### src/rtl/mem_cmd_executor_pkg.sv
// rtl/mem_cmd_executor_pkg.sv - shared command type, controller opcodes and executor states
package mem_cmd_executor_pkg;

  typedef struct packed {
    logic        read_not_write;
    logic [31:0] length;
    logic [31:0] address;
  } mem_command_t;

  localparam logic [2:0] APP_CMD_WRITE = 3'b000;
  localparam logic [2:0] APP_CMD_READ  = 3'b001;

  typedef enum logic [1:0] {
    ST_IDLE,
    ST_WR_ISSUE,
    ST_RD_ISSUE,
    ST_RD_DRAIN
  } exec_state_t;

endpackage

### src/rtl/mem_rd_return_fifo.sv
// rtl/mem_rd_return_fifo.sv - first-word-fall-through buffer for controller read returns
module mem_rd_return_fifo #(
  parameter int width     = 32,
  parameter int log_depth = 4
) (
  input  logic                 clk,
  input  logic                 reset,
  input  logic                 push,
  input  logic [width-1:0]     push_data,
  input  logic                 pop,
  output logic                 valid,
  output logic [width-1:0]     head,
  output logic [log_depth:0]   count
);

  localparam int DEPTH = 2 ** log_depth;

  logic [width-1:0]     mem [DEPTH];
  logic [log_depth-1:0] wr_ptr;
  logic [log_depth-1:0] rd_ptr;
  logic                 do_push;
  logic                 do_pop;

  assign valid   = (count != '0);
  assign head    = mem[rd_ptr];
  assign do_pop  = pop && valid;
  // A full buffer only accepts a push when a pop frees a slot in the same cycle.
  assign do_push = push && ((count != (log_depth+1)'(DEPTH)) || do_pop);

  always_ff @(posedge clk) begin
    if (do_push) mem[wr_ptr] <= push_data;
  end

  always_ff @(posedge clk or negedge reset) begin
    if (!reset) begin
      wr_ptr <= '0;
      rd_ptr <= '0;
      count  <= '0;
    end else begin
      if (do_push) wr_ptr <= wr_ptr + 1'b1;
      if (do_pop)  rd_ptr <= rd_ptr + 1'b1;
      case ({do_push, do_pop})
        2'b10:   count <= count + 1'b1;
        2'b01:   count <= count - 1'b1;
        default: count <= count;
      endcase
    end
  end

endmodule

### src/rtl/mem_cmd_executor.sv
// rtl/mem_cmd_executor.sv - executes FIFO memory commands as single-word MIG app transactions
module mem_cmd_executor
  import mem_cmd_executor_pkg::*;
#(
  parameter int mem_width      = 32,
  parameter int app_addr_width = 28,
  parameter int addr_shift     = 2,
  parameter int rd_log_depth   = 4
) (
  input  logic                      clk,
  input  logic                      reset,
  input  logic                      cmd_enable,
  input  logic [64:0]               cmd_data,
  output logic                      cmd_ready,
  input  logic                      wr_enable,
  input  logic [mem_width-1:0]      wr_data,
  output logic                      wr_ready,
  input  logic                      rd_ready,
  output logic                      rd_enable,
  output logic [mem_width-1:0]      rd_data,
  output logic                      app_en,
  output logic [2:0]                app_cmd,
  output logic [app_addr_width-1:0] app_addr,
  input  logic                      app_rdy,
  output logic                      app_wdf_wren,
  output logic                      app_wdf_end,
  output logic [mem_width-1:0]      app_wdf_data,
  input  logic                      app_wdf_rdy,
  input  logic [mem_width-1:0]      app_rd_data,
  input  logic                      app_rd_data_valid,
  output logic                      busy,
  output logic                      err_unexpected
);

  exec_state_t           state;
  mem_command_t          cmd;
  logic                  running;
  logic [31:0]           cmd_addr;
  logic [31:0]           cmd_len;
  logic [31:0]           word_idx;
  logic [31:0]           word_addr;
  logic [rd_log_depth:0] outstanding;
  logic [rd_log_depth:0] buffered;
  logic [rd_log_depth+1:0] in_flight;
  logic                  credit_ok;
  logic                  last_word;
  logic                  wr_fire;
  logic                  rd_issue_en;
  logic                  rd_fire;
  logic                  ret_ok;

  assign cmd       = mem_command_t'(cmd_data);
  assign last_word = (word_idx == cmd_len - 32'd1);
  assign word_addr = cmd_addr + word_idx;
  assign app_addr  = app_addr_width'({32'd0, word_addr} << addr_shift);

  // Credit covers both in-flight reads and words parked in the buffer, so returns never overflow it.
  assign in_flight = {1'b0, outstanding} + {1'b0, buffered};
  assign credit_ok = in_flight < (rd_log_depth+2)'(2 ** rd_log_depth);

  assign cmd_ready    = running && (state == ST_IDLE);
  assign busy         = (state != ST_IDLE);
  assign wr_ready     = (state == ST_WR_ISSUE) && app_rdy && app_wdf_rdy;
  assign wr_fire      = wr_enable && wr_ready;
  assign rd_issue_en  = (state == ST_RD_ISSUE) && credit_ok;
  assign rd_fire      = rd_issue_en && app_rdy;
  assign app_en       = wr_fire || rd_issue_en;
  assign app_cmd      = (state == ST_RD_ISSUE) ? APP_CMD_READ : APP_CMD_WRITE;
  assign app_wdf_wren = wr_fire;
  assign app_wdf_end  = wr_fire;
  assign app_wdf_data = wr_data;
  assign ret_ok       = app_rd_data_valid && (outstanding != '0);

  always_ff @(posedge clk or negedge reset) begin
    if (!reset) begin
      state          <= ST_IDLE;
      running        <= 1'b0;
      cmd_addr       <= '0;
      cmd_len        <= '0;
      word_idx       <= '0;
      outstanding    <= '0;
      err_unexpected <= 1'b0;
    end else begin
      running <= 1'b1;
      if (app_rd_data_valid && (outstanding == '0)) err_unexpected <= 1'b1;

      case ({rd_fire, ret_ok})
        2'b10:   outstanding <= outstanding + 1'b1;
        2'b01:   outstanding <= outstanding - 1'b1;
        default: outstanding <= outstanding;
      endcase

      case (state)
        ST_IDLE: begin
          if (cmd_enable && cmd_ready) begin
            cmd_addr <= cmd.address;
            cmd_len  <= cmd.length;
            word_idx <= '0;
            if (cmd.length != '0)
              state <= cmd.read_not_write ? ST_RD_ISSUE : ST_WR_ISSUE;
          end
        end
        ST_WR_ISSUE: begin
          if (wr_fire) begin
            word_idx <= word_idx + 32'd1;
            if (last_word) state <= ST_IDLE;
          end
        end
        ST_RD_ISSUE: begin
          if (rd_fire) begin
            word_idx <= word_idx + 32'd1;
            if (last_word) state <= ST_RD_DRAIN;
          end
        end
        ST_RD_DRAIN: begin
          // Holding here keeps a following write from overtaking read returns.
          if (outstanding == '0) state <= ST_IDLE;
        end
        default: state <= ST_IDLE;
      endcase
    end
  end

  mem_rd_return_fifo #(
    .width     (mem_width),
    .log_depth (rd_log_depth)
  ) u_rd_fifo (
    .clk       (clk),
    .reset     (reset),
    .push      (ret_ok),
    .push_data (app_rd_data),
    .pop       (rd_ready),
    .valid     (rd_enable),
    .head      (rd_data),
    .count     (buffered)
  );

endmodule
### config.mk
export PLATFORM = asap7
export DESIGN_NAME = mem_cmd_executor
export DESIGN_NICKNAME = d
export VERILOG_FILES = /design/src/rtl/mem_cmd_executor_pkg.sv /design/src/rtl/mem_rd_return_fifo.sv /design/src/rtl/mem_cmd_executor.sv
export SDC_FILE = /design/constraint.sdc
export NUM_CORES = 1
export LEC_CHECK = 0
export BUFFER_PORTS_ARGS = -buffer_cell BUFx2_ASAP7_75t_R
export CAP_MARGIN = 30
export CELL_PAD_IN_SITES_DETAIL_PLACEMENT = 2
export CELL_PAD_IN_SITES_GLOBAL_PLACEMENT = 2
export CORE_UTILIZATION = 44
export CORNER = BC
export DETAILED_ROUTE_END_ITERATION = 8
export PLACE_DENSITY_LB_ADDON = 0.3
export SYNTH_ARGS = -nofsm -noshare
export SYNTH_HDL_FRONTEND = slang
export SYNTH_SLANG_ARGS = --single-unit
### constraint.sdc
# times in ps, capacitances in fF
create_clock -name clk -period 670 [get_ports clk]
set_input_delay 134 -clock clk [delete_from_list [all_inputs] [get_ports clk]]
set_output_delay 134 -clock clk [all_outputs]
set_load 1 [all_outputs]
==> results.yml, run 1 <==
sta:
  slew_viol_final: 0
  fin_tns_setup_ps: 0
  finalClockSkew_ps: 9.12
  setup_viol: 0
  worst_pin_slew_ps: 280
  fin_crit_sh: 0.835
  rsz0062_at_grt: "no"
  finalHoldViolCount: 0
  max_freq_ghz: 1.79
  finalCriticalPeriod_ps: 559
  relSlewSlack: 0.125
clock_network:
  clock-sinks: 624
  post-cts-setup-buffers: 0
  cts_buffers: 35
  ctsResizeCount: 0
  ctsHoldBuffers: 0
  clk_latency_ps: 76
  cts_tree: "done"
  htree_levels: 2
  cts_buffer_depth: 3
  cts-root-buf: "BUFx8"
  clk_pin_slew_ps: 15
yosys:
  synth_area_leaders: "DFFHQNx1 (32%), AO21x1 (14%), NOR2x1 (11%), DFFASRHQNx1 (9.2%), BUFx2 (5.2%)"
  ys_types: 42
  ys_ff_latch: 624
  syn_inst: 3621
  async_reset_ff_frac: 0.179
  avgSynthCellArea_um2: 0.127
  netlist_area_um2: 461
  synth_top_area_frac: 0.324
  ys.warnings.count: 1
  ys_seq_area_frac: 0.416
  synth_top_area_cell: "DFFHQNx1"
  ys.flop_type: "DFFHQNx1"
detailed_routing:
  via_per_inst: 7.98
  ant_nets: 0
  wl_m3_mm: 5.75
  wl_per_cell_um: 2.88
  wl_m4_um: 903
  drt-total-wl_mm: 11.4
  num_vias: 31644
  wirelength_m2_mm: 4.56
  firstDrtPassIters: 4
  dr.first_iter.drc_count: 663
  drc: 0
setup_path:
  worst_path_most_repeated_cell: "OA211x2"
  critical_path.max_fanout: 8
  crit_path_max_incr_delay_ps: 62
  cp.arrival_ps: 425
  critPathKind: "register to primary output"
  path_cells: "INVx1, FAx1, MAJx2, OA221x2, OR3x1, AND3x1, OA211x2, OA31x2, OR4x1, OA211x2, XNOR2x2, BUFx2"
  cp-start-kind: "register"
  end_kind: "primary output"
  crit_required_ps: 536
  crit_family: "compound AO/OA/AOI/OAI gates"
  path_buf_inv: 2
  cp_slowest_cell: "DFFASRHQNx1"
finish:
  final_common_cell: "AO21x1"
  stdcell_count: 3965
  nNetsFinal: 3781
  fillers: 6518
  drive_above_1_share: 0.233
  area_growth_syn_to_layout_pct: 4.75
  num_antenna_cells: 0
  final_cell_mix: "AO21x1 (729), NOR2x1 (576), DFFHQNx1 (512)"
placement:
  post-dp-hpwl_mm: 7.31
  dp_cells: 3899
  io_buffers: 165
  place_congestion: 0.546
floorplan:
  ios: 240
  initial_core_util: 0.444
  rows: 119
  fp.dieW_um: 34.4
  core-area_um2: 1040
  die_y_um: 34.4
  dieArea_um2: 1180
run:
  drv_cap: 0
power_and_ir_drop:
  ir_worst_vdd_uv: 5040
  switching_share: 0.353
  p_comb_frac: 0.492
  p_seq_frac: 0.381
  p_leak_uw: 0.284
  p_per_area_nw_per_um2: 18700
  power.internal_uw: 5840
  power_switching_uw: 3190
  clkPwrFrac: 0.126
global_route:
  grtUsageTotal: 0.113
  grt_max_degree: 113
  grt_pass1_vias: 30965
  overflow: 0
  grt_pass1_wl_mm: 17.2
outcome:
  outcome: "finished clean"
min_path:
  hp-class: "register to register"
-- power groups by stage --
stage / Sequential (uW) / Combinational (uW) / Clock, uW
3_5_place_dp: 3490 / 4420 / 0
6_report: 3440 / 4450 / 1140
4_1_cts: 3450 / 4440 / 1150
5_1_grt: 3490 / 4650 / 1190
3_3_place_gp: 3460 / 4330 / 0
2_1_floorplan: 3330 / 3880 / 0
-- cell usage after synthesis, types with 2 or more instances --
| cell type | n |
|---|---|
| XOR2x2 | 39 |
| AO32x1 | 2 |
| DFFASRHQNx1 | 112 |
| NAND3x1 | 4 |
| DFFHQNx1 | 512 |
| AND4x1 | 23 |
| AO221x1 | 8 |
| OR5x1 | 11 |
| BUFx3 | 4 |
| OR4x1 | 22 |
| AO21x1 | 729 |
| OA22x2 | 2 |
| INVx1 | 227 |
| BUFx6f | 4 |
| OAI21x1 | 55 |
| AND2x2 | 109 |
| AND5x1 | 7 |
| OR3x1 | 76 |
| AND3x1 | 94 |
| BUFx2 | 332 |
| OA31x2 | 3 |
| AOI21x1 | 31 |
| NOR2x1 | 576 |
| OR2x2 | 47 |
| XNOR2x2 | 70 |
| FAx1 | 4 |
| OA21x2 | 87 |
| OA211x2 | 181 |
| NAND2x1 | 216 |
| MAJx2 | 22 |
-- worst register-to-register path, stage by stage, from the launching register on --
cell and delay (ps):
DFFASRHQNx1 72, NAND2x2 19, OR3x1 25, BUFx3 38, OA31x2 47, AO21x2 26
OR5x2 52, OR5x1 52, OR5x1 44, XOR2x2 29, AND2x4 14
-- cell type report --
class	instances	area [um2]	area share
tie cells	117	5.12	0.0106
well taps	298	8.69	0.0180
repair buffers	207	17.2	0.0355
inverters	227	9.96	0.0206
clock buffers	48	13.8	0.0286
multi-input cells	2428	234	0.486
clock inverters	16	1.98	0.00411
flip-flops and latches	624	192	0.397
-- registers in the layout (all words and copies together), names as in the netlist --
register,flops
cmd_addr,26
cmd_len,32
err_unexpected,1
outstanding,5
running,1
state,2
u_rd_fifo.count,5
u_rd_fifo.mem,512
u_rd_fifo.rd_ptr,4
u_rd_fifo.wr_ptr,4
word_idx,32
-- cell families (layout without fill, tap and decap cells) --
group | count (synthesis) | after routing | share of synthesized area
xor+xnor | 109 | 109 | 0.0379
compound gates | 1104 | 1104 | 0.233
other cells | 2 | 117 | 0.000190
buf+inv | 567 | 498 | 0.0761
flops | 624 | 624 | 0.416
simple gates | 1189 | 1189 | 0.229
fa+ha+maj | 26 | 26 | 0.00803
-- layer usage --
| metal | vias to the layer above | part of all wire | GRT usage |
|---|---|---|---|
| M7 | - | 0 | 0 |
| M6 | 0 | 0 | 0.000155 |
| M5 | 6 | 0.019 | 0.0157 |
| M4 | 241 | 0.079 | 0.0266 |
| M3 | 1219 | 0.50 | 0.244 |
| M2 | 18284 | 0.40 | 0.263 |
| M1 | 11894 | - | - |
-- final timing paths --
| kind | to | startpoint | cells past startpoint | slack (ps) |
|---|---|---|---|---|
| min in group asynchronous | err_unexpected | reset | 2 | 78 |
| max reg2reg | word_idx[31] | state[0] | 10 | 244 |
| min reg2reg | err_unexpected | err_unexpected | 2 | 48 |
| max | app_addr[26] | word_idx[1] | 12 | 111 |
| max in group asynchronous | word_idx[29] | reset | 2 | 509 |
| min | err_unexpected | err_unexpected | 2 | 48 |
-- per-stage QoR --
stage / util / hold slack, ps / cell area [um2] / setup WS (ps) / total power (uW)
after CTS: 0.465 / 47.9 / 482 / 91.5 / 9040
after global routing: 0.465 / 49.1 / 483 / 95.1 / 9330
after global placement: 0.449 / 45.9 / 466 / 182 / 7790
final: 0.465 / 47.6 / 483 / 111 / 9030
after detailed placement: 0.450 / 47.5 / 467 / 178 / 7910
after floorplan: - / 44.7 / 466 / 235 / 7210
No activity file was read; power rests on OpenSTA's default activity.
==> run 2, diff against run 1 <==
--- a/config.mk
+++ b/config.mk
@@ -9,7 +9,7 @@
 export CAP_MARGIN = 30
 export CELL_PAD_IN_SITES_DETAIL_PLACEMENT = 2
 export CELL_PAD_IN_SITES_GLOBAL_PLACEMENT = 2
-export CORE_UTILIZATION = 44
+export CORE_UTILIZATION = 37
 export CORNER = BC
 export DETAILED_ROUTE_END_ITERATION = 8
 export PLACE_DENSITY_LB_ADDON = 0.3
==> constraint.sdc (replaced) <==
# times in ps, capacitances in fF
create_clock -name clk -period 510 [get_ports clk]
set_input_delay 102 -clock clk [delete_from_list [all_inputs] [get_ports clk]]
set_output_delay 102 -clock clk [all_outputs]
set_load 1 [all_outputs]
==> results.yml, run 2 (synthesis results as in run 1) <==
outcome:
  outcome: "finished clean"
detailed_routing:
  firstDrtPassIters: 6
  num_vias: 31185
  dr.first_iter.drc_count: 657
  wl_per_cell_um: 2.80
  drt-total-wl_mm: 11.3
  via_per_inst: 7.75
  ant_nets: 0
  drc: 0
sta:
  finalClockSkew_ps: 11.4
  max_freq_ghz: 2.01
  worst_pin_slew_ps: 229
  slew_viol_final: 0
  finalCriticalPeriod_ps: 497
  finalHoldViolCount: 0
  rsz0062_at_grt: "yes"
  fin_crit_sh: 0.975
  setup_slack_ps: 12.9
  setup_viol: 0
  relSlewSlack: 0.285
power_and_ir_drop:
  switching_share: 0.353
  p_total_uw: 11900
  p_seq_frac: 0.378
  p_per_area_nw_per_um2: 24300
  ir_worst_vdd_uv: 6450
  power.internal_uw: 7680
  p_leak_uw: 0.288
  clkPwrFrac: 0.132
  p_comb_frac: 0.490
  power_switching_uw: 4190
global_route:
  grt_pass1_vias: 29259
  grtUsageTotal: 0.0954
  grt_pass1_wl_mm: 16.8
  grt_max_degree: 97
  overflow: 0
finish:
  area_growth_syn_to_layout_pct: 5.86
  drive_above_1_share: 0.240
  top_regs: "u_rd_fifo.mem (512), cmd_len (32), word_idx (32)"
  top_register: "u_rd_fifo.mem"
  num_antenna_cells: 0
  largest_reg_flops: 512
  nNetsFinal: 3812
  final_common_cell: "AO21x1"
  final_area_um2: 488
  final_cell_mix: "AO21x1 (729), NOR2x1 (576), DFFHQNx1 (512)"
setup_path:
  critical_path.max_fanout: 3
  end_kind: "primary output"
  cp.arrival_ps: 395
  r2r_end: "word_idx[31]"
  worst_path_most_repeated_cell: "OA211x2"
  crit_family: "compound AO/OA/AOI/OAI gates"
  cp_slowest_cell: "DFFASRHQNx1"
  cp-start-kind: "register"
  rrSetupSlack_ps: 112
  path_buf_inv: 1
  path_cells: "NOR2x1, FAx1, MAJx2, OA221x2, OR3x1, AND3x2, OA211x2, OA31x2, OR4x1, OA211x2, XNOR2x2, BUFx2"
  crit_required_ps: 408
  crit_path_max_incr_delay_ps: 47
  critPathKind: "register to primary output"
  r2r_start: "state[0]"
  r2r_cells: 9
clock_network:
  clk_pin_slew_ps: 16
  clock-sinks: 624
  htree_levels: 2
  cts-root-buf: "BUFx8"
  cts_buffer_depth: 3
  cts_tree: "done"
  cts_buffers: 37
  clk_latency_ps: 81
placement:
  place_congestion: 0.546
  io_buffers: 165
  post-dp-hpwl_mm: 7.19
  pre_cts_ws_ps: 65.5
  post_dp_cell_area_um2: 470
floorplan:
  die_y_um: 37.3
  ios: 240
  core-area_um2: 1240
  rows: 130
  initial_core_util: 0.372
  fp.dieW_um: 37.3
  dieArea_um2: 1390
min_path:
  min_to: "cmd_addr[6]"
  hp-start: "cmd_data[6]"
  hp-class: "input pin to register"
  hold_depth: 2
run:
  drv_cap: 0
## run 2: changes by cell type in the layout (fill, tap and decap cells not counted), sizes merged
cell,delta
CKINVDC,+4
INV,-5
BUF,+34
## run 2: worst max-delay path by stage
stage / start / end / slack, ps / cells after the start
after global placement: word_idx[0] / app_addr[26] / 68 / 12
final: word_idx[0] / app_addr[26] / 13 / 12
after detailed placement: word_idx[0] / app_addr[26] / 66 / 12
after global routing: word_idx[0] / app_addr[26] / -2 / 12
after floorplan: word_idx[1] / app_addr[26] / 107 / 12
after CTS: word_idx[2] / app_addr[26] / 0.01 / 10
## run 2: worst register-to-register path: cells and delay by family (launching register included)
kind,cells,stage delay [ps]
xor gates and xnor gates,1,29
and+or+nand+nor,5,205
AOI/OAI and AO/OA,2,49
DFF,1,72
buffers and inverters,1,26
## run 2: routing by layer
layer / share of wire / up-vias / GRT usage / routed length, um
M3: 0.47 / 962 / 0.190 / 5290
M4: 0.069 / 239 / 0.0252 / 779
M7: 0 / - / 0 / 0
M5: 0.020 / 6 / 0.0142 / 227
M2: 0.44 / 18020 / 0.235 / 4980
M1: - / 11958 / - / -
M6: 0 / 0 / 0.000133 / 0
## run 2: power groups by stage
| stage | clock, uW | combinational, uW | sequential (uW) |
|---|---|---|---|
| 6_report | 1570 | 5820 | 4490 |
| 5_1_grt | 1640 | 6110 | 4560 |
| 4_1_cts | 1590 | 5820 | 4510 |
| 3_5_place_dp | 0 | 5780 | 4570 |
| 3_3_place_gp | 0 | 5730 | 4560 |
| 2_1_floorplan | 0 | 5100 | 4370 |
## run 2: layout make-up
class / count / area (um2)
fillers: 7341 / 750
multi-input cells: 2428 / 234
flip-flops and latches: 624 / 192
repair buffers: 236 / 19.8
clock buffers: 53 / 14.3
inverters: 227 / 9.99
well taps: 326 / 9.51
tie cells: 117 / 5.12
clock inverters: 15 / 3.16
## run 2: what timing repair did
item / in CTS / in global routing
resized for setup: 0 / 1
endpoints found under the setup margin: 2 / 1
pin swaps: 1 / 4
setup buffers: 4 / 7
hold buffers: 0 / 0
## run 2: per-stage QoR
stage / setup TNS (ps) / std cells / util / hold WS (ps)
finish: 0 / 4026 / 0.394 / 35.4
global route: -1.81 / 4026 / 0.394 / 27.6
CTS: 0 / 4019 / 0.394 / 26.2
detailed placement: 0 / 3947 / 0.379 / 46.2
global placement: 0 / 3947 / 0.379 / 45.9
floorplan: 0 / 3736 / - / 44.7
==> run 3, diff against run 2 <==
--- a/config.mk
+++ b/config.mk
@@ -9,10 +9,12 @@
 export CAP_MARGIN = 30
 export CELL_PAD_IN_SITES_DETAIL_PLACEMENT = 2
 export CELL_PAD_IN_SITES_GLOBAL_PLACEMENT = 2
+export CORE_MARGIN = 1
 export CORE_UTILIZATION = 37
 export CORNER = BC
 export DETAILED_ROUTE_END_ITERATION = 8
-export PLACE_DENSITY_LB_ADDON = 0.3
+export PLACE_DENSITY = 0.76
+export SETUP_SLACK_MARGIN = 2.0
 export SYNTH_ARGS = -nofsm -noshare
 export SYNTH_HDL_FRONTEND = slang
 export SYNTH_SLANG_ARGS = --single-unit
==> results.yml, run 3 (synthesis results as in run 1) <==
finish:
  final_cell_mix: "AO21x1 (729), NOR2x1 (576), DFFHQNx1 (512)"
  nNetsFinal: 3816
  area_growth_syn_to_layout_pct: 5.49
  fillers: 7332
  stdcell_count: 4029
  final_common_cell: "AO21x1"
  num_antenna_cells: 0
  largest_reg_flops: 512
  drive_above_1_share: 0.241
  multiInputGateArea_um2: 234
  top_register: "u_rd_fifo.mem"
  top_regs: "u_rd_fifo.mem (512), cmd_len (32), word_idx (32)"
  regArea_um2: 192
sta:
  fin_crit_sh: 0.972
  finalHoldViolCount: 0
  finalCriticalPeriod_ps: 496
  finalClockSkew_ps: 7.47
  fin_tns_setup_ps: 0
  setup_viol: 0
  slew_viol_final: 0
  max_freq_ghz: 2.02
  rsz0062_at_grt: "yes"
  worst_pin_slew_ps: 246
  relSlewSlack: 0.230
global_route:
  grt_util_m4: 0.0266
  grt_max_degree: 92
  m2_usage: 0.224
  busiest_layer: "M2"
  overflow: 0
  grt_pass1_wl_mm: 16.5
  grtUsageTotal: 0.0937
  grtUsagem3: 0.191
  grt_pass1_vias: 29051
power_and_ir_drop:
  power.internal_uw: 7600
  ir_worst_vdd_uv: 6050
  p_leak_uw: 0.287
  p_per_area_nw_per_um2: 24200
  clkPwrFrac: 0.123
  switching_share: 0.353
  power_switching_uw: 4150
  p_seq_frac: 0.382
  p_comb_frac: 0.495
detailed_routing:
  wl_m3_mm: 5.30
  firstDrtPassIters: 4
  wirelength_m2_mm: 4.79
  wl_m4_um: 776
  via_per_inst: 7.71
  dr.first_iter.drc_count: 507
  ant_nets: 0
  wl_per_cell_um: 2.75
  drc: 0
  drt-total-wl_mm: 11.1
  num_vias: 31058
floorplan:
  fp.dieW_um: 37.3
  dieArea_um2: 1390
  rows: 130
  die_y_um: 37.3
  ios: 240
  core-area_um2: 1240
  initial_core_util: 0.372
placement:
  place_congestion: 0.545
  io_buffers: 165
  post-dp-hpwl_mm: 7.10
  dp_cells: 3952
setup_path:
  crit_required_ps: 408
  end_kind: "primary output"
  critPathKind: "register to primary output"
  cp.arrival_ps: 394
  critical_path.max_fanout: 3
  cp-start-kind: "register"
min_path:
  hp-class: "input pin to register"
clock_network:
  clock-sinks: 624
  cts_tree: "done"
  cts-root-buf: "BUFx8"
  clk_pin_slew_ps: 15
  cts_buffer_depth: 3
  clk_latency_ps: 77
  cts_buffers: 36
  htree_levels: 2
run:
  drv_cap: 0
outcome:
  outcome: "finished clean"
## run 3: cell types whose count changed in the layout (fill, tap and decap cells not counted), moves of 2 or more
cell    delta
BUFx3      -2
BUFx6f     +8
BUFx24     -2
INVx5      -2
INVx3      +5
## run 3: power groups by stage
stage | Combinational, uW | Clock [uW] | Sequential (uW)
after floorplan | 5100 | 0 | 4370
after global placement | 5730 | 0 | 4550
after detailed placement | 5780 | 0 | 4570
after CTS | 5820 | 1460 | 4510
after global routing | 6110 | 1520 | 4560
final | 5820 | 1440 | 4490
## run 3: layout make-up
class,instances,share of cell area
Multi-Input combinational cell,2428,0.482
Sequential cell,624,0.394
Timing Repair Buffer,241,0.0424
Clock buffer,50,0.0266
Inverter,227,0.0205
Tap cell,326,0.0195
Tie cell,117,0.0105
Clock inverter,16,0.00405
## run 3: critical path, cell delays in order, from the launching register on
cell	delay, ps
DFFASRHQNx1	45
INVx1	15
FAx1	22
MAJx2	29
OA221x2	32
OR3x1	21
AND3x2	16
OA211x2	28
OA31x2	21
OR4x1	26
OA211x2	26
XNOR2x2	21
BUFx2	13
## run 3: repair_timing
item,4_1_cts,5_1_grt
pin swaps,0,4
setup endpoints to repair,2,1
gates resized for setup,0,1
setup buffers,3,8
cloned,0,0
endpoints found under the hold margin,0,0
hold buffers,0,0
## run 3: path summary, 6_finish.rpt
| check | start | to | slack [ps] | cells past startpoint |
|---|---|---|---|---|
| worst max-delay path | word_idx[1] | app_addr[26] | 14 | 12 |
| worst min-delay path | cmd_data[10] | cmd_addr[10] | 37 | 2 |
| worst max register to register | state[0] | word_idx[31] | 116 | 9 |
| worst min register to register | err_unexpected | err_unexpected | 46 | 2 |
| max in group asynchronous | reset | cmd_addr[21] | 350 | 2 |
| min in group asynchronous | reset | outstanding[4] | 50 | 1 |
## run 3: stage by stage
stage	util	hold WS (ps)	power (uW)	area (um2)	worst slack [ps]
6_report	0.393	36.6	11800	486	14.5
3_5_place_dp	0.380	46.1	10400	470	67.3
4_1_cts	0.392	29.0	11800	486	3.57
5_1_grt	0.393	30.3	12200	486	-4.44
2_1_floorplan	-	44.7	9470	466	107
3_3_place_gp	0.380	45.9	10300	470	67.8
## run 3: layer usage
metal  up-vias  part of all wire
M1       11965                 -
M2       17926              0.43
M3         921              0.48
M4         242             0.070
M5           4             0.021
M6           0                 0
M7           -                 0
